**src/rtl/gpr_scoreboard_pkg.sv**
```systemverilog
// gpr_scoreboard_pkg
//   Shared types and default sizing for the GPR hazard scoreboard.
//   gpr_state_t is one-hot so the per-register status vectors fall straight
//   out of single state bits.
package gpr_scoreboard_pkg;

  localparam int DEFAULT_REGCOUNT     = 16;
  localparam int DEFAULT_ADDRWIDTH    = 4;
  localparam int DEFAULT_PENDINGWIDTH = 8;

  typedef enum logic [3:0] {
    GPR_CLEAN  = 4'b0001,
    GPR_DIRTY  = 4'b0010,
    GPR_SOILED = 4'b0100,
    GPR_PENDWR = 4'b1000
  } gpr_state_t;

endpackage

```
**src/rtl/gpr_state_cell.sv**
```systemverilog
// gpr_state_cell
//   Hazard FSM and pending-runahead-read counter for a single GPR.
//   Ports:
//     clk, clk_en, sync_rst  clock, global enable, synchronous reset
//     accept                 the issuing instruction is accepted this cycle
//     to_runahead            accepted instruction goes to the runahead queue
//     from_runahead          accepted instruction comes from the runahead queue
//     dirty_issue            accepted instruction is multicycle
//     rd_count               number of operands (0..2) reading this register
//     wr                     this register is the instruction's destination
//     dw                     multicycle writeback targets this register
//     state                  current FSM state
//     clamp                  counter saturated or underflowed this cycle
//   PENDINGWIDTH must be at least 2 so the counter can hold a double read.
module gpr_state_cell
  import gpr_scoreboard_pkg::*;
#(
  parameter int PENDINGWIDTH = DEFAULT_PENDINGWIDTH
) (
  input  logic       clk,
  input  logic       clk_en,
  input  logic       sync_rst,
  input  logic       accept,
  input  logic       to_runahead,
  input  logic       from_runahead,
  input  logic       dirty_issue,
  input  logic [1:0] rd_count,
  input  logic       wr,
  input  logic       dw,
  output gpr_state_t state,
  output logic       clamp
);

  logic [PENDINGWIDTH-1:0] count;
  logic [PENDINGWIDTH-1:0] count_next;
  logic [PENDINGWIDTH-1:0] rd_narrow;
  logic [PENDINGWIDTH:0]   sum;
  gpr_state_t              state_next;

  assign rd_narrow = PENDINGWIDTH'(rd_count);
  assign sum       = {1'b0, count} + {1'b0, rd_narrow};

  // Counter update: runahead diversions add the reads, runahead issues
  // retire them. Out-of-range results clamp and raise a one-cycle flag.
  always_comb begin
    count_next = count;
    clamp      = 1'b0;
    if (accept && to_runahead) begin
      if (sum[PENDINGWIDTH]) begin
        count_next = '1;
        clamp      = 1'b1;
      end else begin
        count_next = sum[PENDINGWIDTH-1:0];
      end
    end else if (accept && from_runahead) begin
      if (count < rd_narrow) begin
        count_next = '0;
        clamp      = 1'b1;
      end else begin
        count_next = count - rd_narrow;
      end
    end
  end

  // State transitions. Read effects land in count_next first, so a write
  // to a register the same instruction reads sees the updated count.
  always_comb begin
    state_next = state;
    unique case (state)
      GPR_CLEAN: begin
        if (accept && wr && dirty_issue)
          state_next = GPR_DIRTY;
        else if (accept && (rd_count != 2'd0) && to_runahead)
          state_next = GPR_SOILED;
      end
      GPR_DIRTY: begin
        if (dw && accept && wr && dirty_issue)
          state_next = GPR_DIRTY;
        else if (dw)
          state_next = GPR_CLEAN;
        else if (accept && wr && !dirty_issue)
          state_next = GPR_PENDWR;
      end
      GPR_SOILED: begin
        if (accept && wr && to_runahead)
          state_next = GPR_PENDWR;
        else if (accept && from_runahead && (count_next == '0))
          state_next = GPR_CLEAN;
      end
      GPR_PENDWR: begin
        if (dw)
          state_next = (count_next == '0) ? GPR_CLEAN : GPR_SOILED;
      end
      default: state_next = GPR_CLEAN;
    endcase
  end

  always_ff @(posedge clk) begin
    if (sync_rst) begin
      state <= GPR_CLEAN;
      count <= '0;
    end else if (clk_en) begin
      state <= state_next;
      count <= count_next;
    end
  end

endmodule

```
**src/rtl/gpr_scoreboard_bank.sv**
```systemverilog
// gpr_scoreboard_bank
//   Scoreboard for REGCOUNT GPRs beside the register file at issue.
//   Ports:
//     clk, clk_en, sync_rst        clock, global enable, synchronous reset
//     InstructionValid             an instruction is issuing
//     ReadEnA/B, ReadAddrA/B       operand reads
//     WriteEn, WriteAddr           destination
//     DirtyIssue                   multicycle instruction
//     ToRunahead, FromRunahead     runahead queue diversion / issue
//     DirtyWriteValid/Addr         multicycle writeback
//     Stall                        combinational issue stall
//     IsClean/IsDirty/IsSoiled/HasPendingWrite  per-register state vectors
//     CounterError                 sticky counter clamp indication
module gpr_scoreboard_bank
  import gpr_scoreboard_pkg::*;
#(
  parameter int REGCOUNT     = DEFAULT_REGCOUNT,
  parameter int ADDRWIDTH    = DEFAULT_ADDRWIDTH,
  parameter int PENDINGWIDTH = DEFAULT_PENDINGWIDTH
) (
  input  logic                 clk,
  input  logic                 clk_en,
  input  logic                 sync_rst,
  input  logic                 InstructionValid,
  input  logic                 ReadEnA,
  input  logic                 ReadEnB,
  input  logic [ADDRWIDTH-1:0] ReadAddrA,
  input  logic [ADDRWIDTH-1:0] ReadAddrB,
  input  logic                 WriteEn,
  input  logic [ADDRWIDTH-1:0] WriteAddr,
  input  logic                 DirtyIssue,
  input  logic                 ToRunahead,
  input  logic                 FromRunahead,
  input  logic                 DirtyWriteValid,
  input  logic [ADDRWIDTH-1:0] DirtyWriteAddr,
  output logic                 Stall,
  output logic [REGCOUNT-1:0]  IsClean,
  output logic [REGCOUNT-1:0]  IsDirty,
  output logic [REGCOUNT-1:0]  IsSoiled,
  output logic [REGCOUNT-1:0]  HasPendingWrite,
  output logic                 CounterError
);

  logic [REGCOUNT-1:0] pend_vec;
  logic [REGCOUNT-1:0] clamp_vec;
  logic                accept;

  // Any operand or the destination touching a register still waiting on
  // its final write blocks the whole instruction.
  assign Stall = InstructionValid &
                 ((ReadEnA & pend_vec[ReadAddrA]) |
                  (ReadEnB & pend_vec[ReadAddrB]) |
                  (WriteEn & pend_vec[WriteAddr]));

  assign accept = clk_en & InstructionValid & ~Stall;

  for (genvar r = 0; r < REGCOUNT; r++) begin : g_reg
    localparam logic [ADDRWIDTH-1:0] IDX = ADDRWIDTH'(r);

    logic       hit_a;
    logic       hit_b;
    logic [1:0] rd_count;
    gpr_state_t state;

    assign hit_a    = ReadEnA & (ReadAddrA == IDX);
    assign hit_b    = ReadEnB & (ReadAddrB == IDX);
    assign rd_count = {1'b0, hit_a} + {1'b0, hit_b};

    gpr_state_cell #(
      .PENDINGWIDTH(PENDINGWIDTH)
    ) u_cell (
      .clk          (clk),
      .clk_en       (clk_en),
      .sync_rst     (sync_rst),
      .accept       (accept),
      .to_runahead  (ToRunahead),
      .from_runahead(FromRunahead),
      .dirty_issue  (DirtyIssue),
      .rd_count     (rd_count),
      .wr           (WriteEn & (WriteAddr == IDX)),
      .dw           (DirtyWriteValid & (DirtyWriteAddr == IDX)),
      .state        (state),
      .clamp        (clamp_vec[r])
    );

    assign IsClean[r]  = (state == GPR_CLEAN);
    assign IsDirty[r]  = (state == GPR_DIRTY);
    assign IsSoiled[r] = (state == GPR_SOILED);
    assign pend_vec[r] = (state == GPR_PENDWR);
  end

  assign HasPendingWrite = pend_vec;

  // Sticky error: once any counter clamps it stays up until reset.
  always_ff @(posedge clk) begin
    if (sync_rst)
      CounterError <= 1'b0;
    else if (clk_en && (|clamp_vec))
      CounterError <= 1'b1;
  end

endmodule

```
**config.mk**
```make
export PLATFORM = ihp-sg13g2
export DESIGN_NAME = gpr_scoreboard_bank
export DESIGN_NICKNAME = d
export VERILOG_FILES = /design/src/rtl/gpr_scoreboard_pkg.sv /design/src/rtl/gpr_state_cell.sv /design/src/rtl/gpr_scoreboard_bank.sv
export SDC_FILE = /design/constraint.sdc
export NUM_CORES = 1
export LEC_CHECK = 0
export ABC_AREA = 1
export BUFFER_PORTS_ARGS = -buffer_cell sg13g2_buf_2
export CORE_MARGIN = 35
export CORE_UTILIZATION = 60
export CTS_CLUSTER_DIAMETER = 60
export CTS_CLUSTER_SIZE = 7
export DETAILED_ROUTE_END_ITERATION = 12
export PLACE_DENSITY = 0.79
export RECOVER_POWER = 25
export SLEW_MARGIN = 25
export SYNTH_ARGS = -nofsm -noshare
export SYNTH_HDL_FRONTEND = slang
export SYNTH_SLANG_ARGS = --single-unit
```
**constraint.sdc**
```tcl
create_clock -name clk -period 6.6 [get_ports clk]
set_clock_uncertainty 0.1 [all_clocks]
set_input_delay 0.66 -clock clk [delete_from_list [all_inputs] [get_ports clk]]
set_output_delay 0.66 -clock clk [all_outputs]
set_load 0.01 [all_outputs]
```
After elaboration in Yosys (flattened, before gate mapping)
Cells that the tools add are included.

Add/subtract/negate cells: 48. Magnitude comparators: 19. Equal/unequal tests: 188. Multiplexer cells: 294. Bitwise logic cells: 73. Reduce and logical (&&, ||, !) cells: 217.

Operators with widths (number): two-way mux 4 bit (128); two-way mux 8 bit (64); case mux 4 bit (4 select lines) (16); == test 4 bit, second input constant (48); logical AND 1 bit (163); adder 8 x 2 -> 9 bit (16); == test 4 x 3 -> 1 bit, second input constant (32); logical NOT 8 bit (16); < comparator 8 x 2 -> 1 bit (16); subtractor 8 x 2 -> 8 bit (16); == test 4 x 2 -> 1 bit, second input constant (24); != test 3 x 1 -> 1 bit, second input constant (32); == test 4 x 1 -> 1 bit, second input constant (20); AND reduction 5 bit (16); bitwise AND 1 bit (70); two-way mux 1 bit (67); != test 4 x 1 -> 1 bit, second input constant (16); two-way mux 3 bit (16); adder 1 x 1 -> 2 bit (16); != test 2 x 1 -> 1 bit, second input constant (16); nonzero test 2 bit (16); logical NOT 4 bit (4); OR reduction 16 bit (1); < comparator 4 x 5 -> 1 bit, second input constant (3); 4 further kinds (7).

Flip-flop bits (word level): 193. Output and inout bits: 66. Word-level logic and storage cells: 872.

Logic depth before layout (Yosys ltp)
Word-level depth: 17. Depth in mapped cells: 30. Mapped depth without buffers: 28.

By module
Synthesis repeated with hierarchy kept, for this count alone.

Cell total of the unflattened synthesis: 3321. Area total of the unflattened synthesis: 37254.2 um2.

By module, submodules not included: gpr_state_cell at g_reg[0].u_cell ... (times used 13, cells each 181, area each 2095.6 um2); gpr_scoreboard_bank (times used 1, cells each 430, area each 3846.4 um2); gpr_state_cell at g_reg[7].u_cell (times used 1, cells each 183, area each 2106.4 um2); gpr_state_cell at g_reg[9].u_cell (times used 1, cells each 179, area each 2044.7 um2); gpr_state_cell at g_reg[8].u_cell (times used 1, cells each 176, area each 2013.9 um2).

Least setup slack after synthesis
No wires, ideal clock.

Path type: input to register. Start: in ReadAddrA[0]. End: reg g_reg[1].u_cell.state[2]. Library setup time: 0.119 ns. Arrival: 2.463 ns. Slack: 3.917 ns. Stages on the path: 27. Path through: buf_8 > nor2_1 > buf_4 > nand3_1 > nand2_1 > nor2_1 > nor2_1 > nor2_1 > nand2_1 > nand2_1 > nand2_1 > nor3_2 > nand2_1 > buf_2 > inv_2 > buf_8 > buf_8 > buf_4 > nand3_1 > nand2_1 > nand2_1 > nor3_2 > nand3_1 > a21oi_2 > nand2_2 > nand2_2 > nor2_2.

Word-level cells in the longest chain between the ends: 15. Elaborated cells between the ends (all ways): 42. Classes of those cells: add/sub (3); order compare (1); eq/ne (4); mux (12); bitwise (7); reduce/logical (15).

Ends and longest elaborated chain: start, declared (RTL line gpr_scoreboard_bank.sv:27) `input logic [ADDRWIDTH-1:0] ReadAddrA,`; branches (longest 15 deep; another with subtractor 8 x 2 -> 8 bit); end signal, assigned (RTL line gpr_state_cell.sv:103) `state <= state_next;`; end, declared (RTL line gpr_state_cell.sv:30) `output gpr_state_t state,`.

Several ways; the timed one is not identified. The select of a mux whose other input is x is not followed. A chain may end at the register's enable or synchronous reset.

Final worst setup path
Start: in ReadAddrA[0]. End: reg g_reg[1].u_cell.state[0].

Same word-level chain as after synthesis.

==> impl_results.md <==
* Final core occ at 0.651
* Arr. time, crit path at just over 4000 ps
* Vias per cell at between 6 and 7
* Final worst-path cycle share at 0.602
* Startpoint Class: primary input
* Die footprint at roughly 95000 sq um
* CTS tree: done
* Worst vdd ir at ~0.0057 V
* Mapped cell area at roughly 34000 sq um
* Leak at about 1400 nW
* Worst Setup End Kind: flop
* Busiest grt layer: Metal2
* Failing checks: max-fanout violations
* Status: finished with violations
* Clock transition at the registers of the reported paths at around 30 ps
* Clock latency on the worst-skew pair at 380 ps
* Avg Cell Area, Syn at 11.0 sq um
* Root buf cell: buf_8
* Vias in the first global route at 18900
* Synth cell types at 37
* H-tree depth reported by CTS at 5
* Largest net degree at the start of global routing at 17
* Pwr Total at about 4.0 mW
* Pwr/cell area at approximately 110 nW/um^2
* Metal2 usage at 0.262
* Placed inst area at approximately 35000 sq um
* Max_cap viols at 0
* Die height at around 300 um
* Final WL at about 79000 um
* Cells after Synth at 3096
* DR iter-0 viols at ~1400
* R2r startpoint: g_reg[6].u_cell.state[3]
* Final setup violation count at 0
* Setup WS pre-CTS at roughly 2300 ps
* CTS max path bufs at 3
* DRC violations left at 0
* Slew @ Worst Pin at about 700 ps
* Metal4 Use GR at 0.00585
* DR vias at roughly 20000
* Setup ws final at roughly 2600 ps
* Synth Flop Type: dfrbpq_1
* Crit path from: ReadAddrA[0]
* Initial core utilization at 0.610
* Crit path max fanout at 8
* Post-CTS setup buffer count at 0
* TNS Setup at 0 ps
* Min-delay src: g_reg[14].u_cell.state[3]
* Max Slew Vio Count at 0
* Minimum clock period at 3970 ps
* Initial antenna violation count at 0
* FP Rows at 62
* Post-layout nets at approximately 3400
* Antenna-violating nets left at 0
* GRT Total Usage at 0.106
* Yosys warns at 1
* ANT cells at 0
* Die Span X at a little over 300 um
* Post-CTS Hold Buffers at 0
* Fin. Hold Viols at 0
* Core ar. at about 56000 sq um
* Worst Path Required at about 6800 ps
* Relative slew slack at 0.719
* RSZ-0062 raised after global routing: no
* # resized after CTS at 0
* DRT Pass-1 Iters at 5
* Num tapcells at 0
* Sequential area share after synthesis at 0.278
* Detailed Place HPWL at 65500 um
* Clock Sink Count at a little under 200
* Kind of critical path: in2reg
* Pins over their fanout limit at 1
* CTS buffer count at between 40 and 50
* Max frequency at between 200 and 300 MHz
* WL/cell at roughly 24 um
* Ports at between 90 and 100
* GP Congestion at ~0.57
* Port bufs at 92
* Share of layout cells above drive strength 1 at 0.0869
* Number of synthesized register bits at between 150 and 200
* Area grow syn2layout at 6.59%
* Final Cell Area at 36300 sq um
* GRT Residual Overflow at 0
* First-pass GRT wire length at 122000 um
* GR Util Metal3 at 0.166
* Worst hold path class: reg2reg
## area by class of cell
class	instances	area (sq um)
flip-flops and latches	193	9450
clock inverters	1	5.44
multi-input cells	2322	20400
clock buffers	49	1500
repair buffers	194	1480
fillers	3132	19500
inverters	373	2090
tie cells	193	1400
## synth_stat cells, types with 10 or more instances
cell,count,share of area
nand3_1,223,0.059
nor2_1,448,0.095
buf_1,103,0.022
nor2_2,65,0.021
nand2_1,689,0.15
a21oi_2,18,0.0077
inv_1,344,0.055
nand2_2,72,0.023
dfrbpq_1,193,0.28
nand2b_1,42,0.011
nor3_2,14,0.0067
buf_8,17,0.012
nand3b_1,10,0.0037
buf_2,54,0.014
a21oi_1,267,0.071
nor4_1,22,0.0070
nand4_1,44,0.014
o21ai_1,115,0.031
and2_1,32,0.0085
a221oi_1,12,0.0051
xnor2_1,98,0.042
nor3_1,60,0.016
nor2b_1,55,0.015
buf_4,33,0.014
inv_2,25,0.0053
## through the flow
step	instances	hold WS [ps]
2_1_floorplan	3288	189
3_3_place_gp	3275	203
3_5_place_dp	3275	209
4_1_cts	3325	218
5_1_grt	3325	234
6_report	3325	220
## cells by family after synthesis
logic type / count (synthesis) / synth area share
other: 1 / 0.000213
AOI/OAI and AO/OA: 423 / 0.118
xor gates and xnor gates: 103 / 0.0439
DFF: 193 / 0.278
and+or+nand+nor: 1795 / 0.435
muxes: 1 / 0.000533
buffers and inverters: 580 / 0.124
## final timing paths
path | end | slack [ps] | cells after the start
min | g_reg[14].u_cell.state[3] | 220 | 2
max reg2reg | g_reg[1].u_cell.state[0] | 2710 | 28
min reg2reg | g_reg[14].u_cell.state[3] | 220 | 2
max | g_reg[1].u_cell.state[0] | 2630 | 26
## report_power, final
part	internal (mW)	switching, mW	total [mW]
clock network	0.721	0.383	1.10
logic	0.361	0.717	1.08
registers	1.76	0.0818	1.84
total	2.84	1.18	4.03
## layer usage
metal / vias to the layer above / routed length [um]
Metal3: 1031 / 33500
Metal4: 47 / 6330
Metal2: 8958 / 38100
Metal5: - / 800
Metal1: 10200 / -
## cells in the final DEF, fill, tap and decap left out, drive strengths merged, types with 60 or more instances in the layout
| master | instances |
|---|---|
| nor2 | 513 |
| nor3 | 74 |
| a21oi | 285 |
| tiehi | 193 |
| buf | 243 |
| xnor2 | 98 |
| dfrbpq | 193 |
| nand3 | 223 |
| o21ai | 115 |
| inv | 374 |
| nand2 | 761 |
| nor2b | 60 |
## state kept, by name, summed over array words and instances, names as in the netlist
name,flops
CounterError,1
g.u_cell.state,64
g.u_cell.count,128
## worst max-delay path, stage by stage
cell and delay [ps]:
buf_2 110, nor2_1 170, nand3_1 80, nand2_1 60, nor2_1 80, nor2_1 40
nor2_1 60, nand2_1 60, nand2_1 40, nand2_1 100, nor3_2 230, buf_1 230
nand2_1 230, inv_2 120, buf_1 180, buf_1 220, buf_1 190, buf_1 190
nor2_2 120, nand3_1 70, nand2_1 80, nor3_1 150, nand3_1 320, a21oi_2 200
nand2_1 90, nand3_1 50
Note: power is estimated with default switching activity, not from simulation.
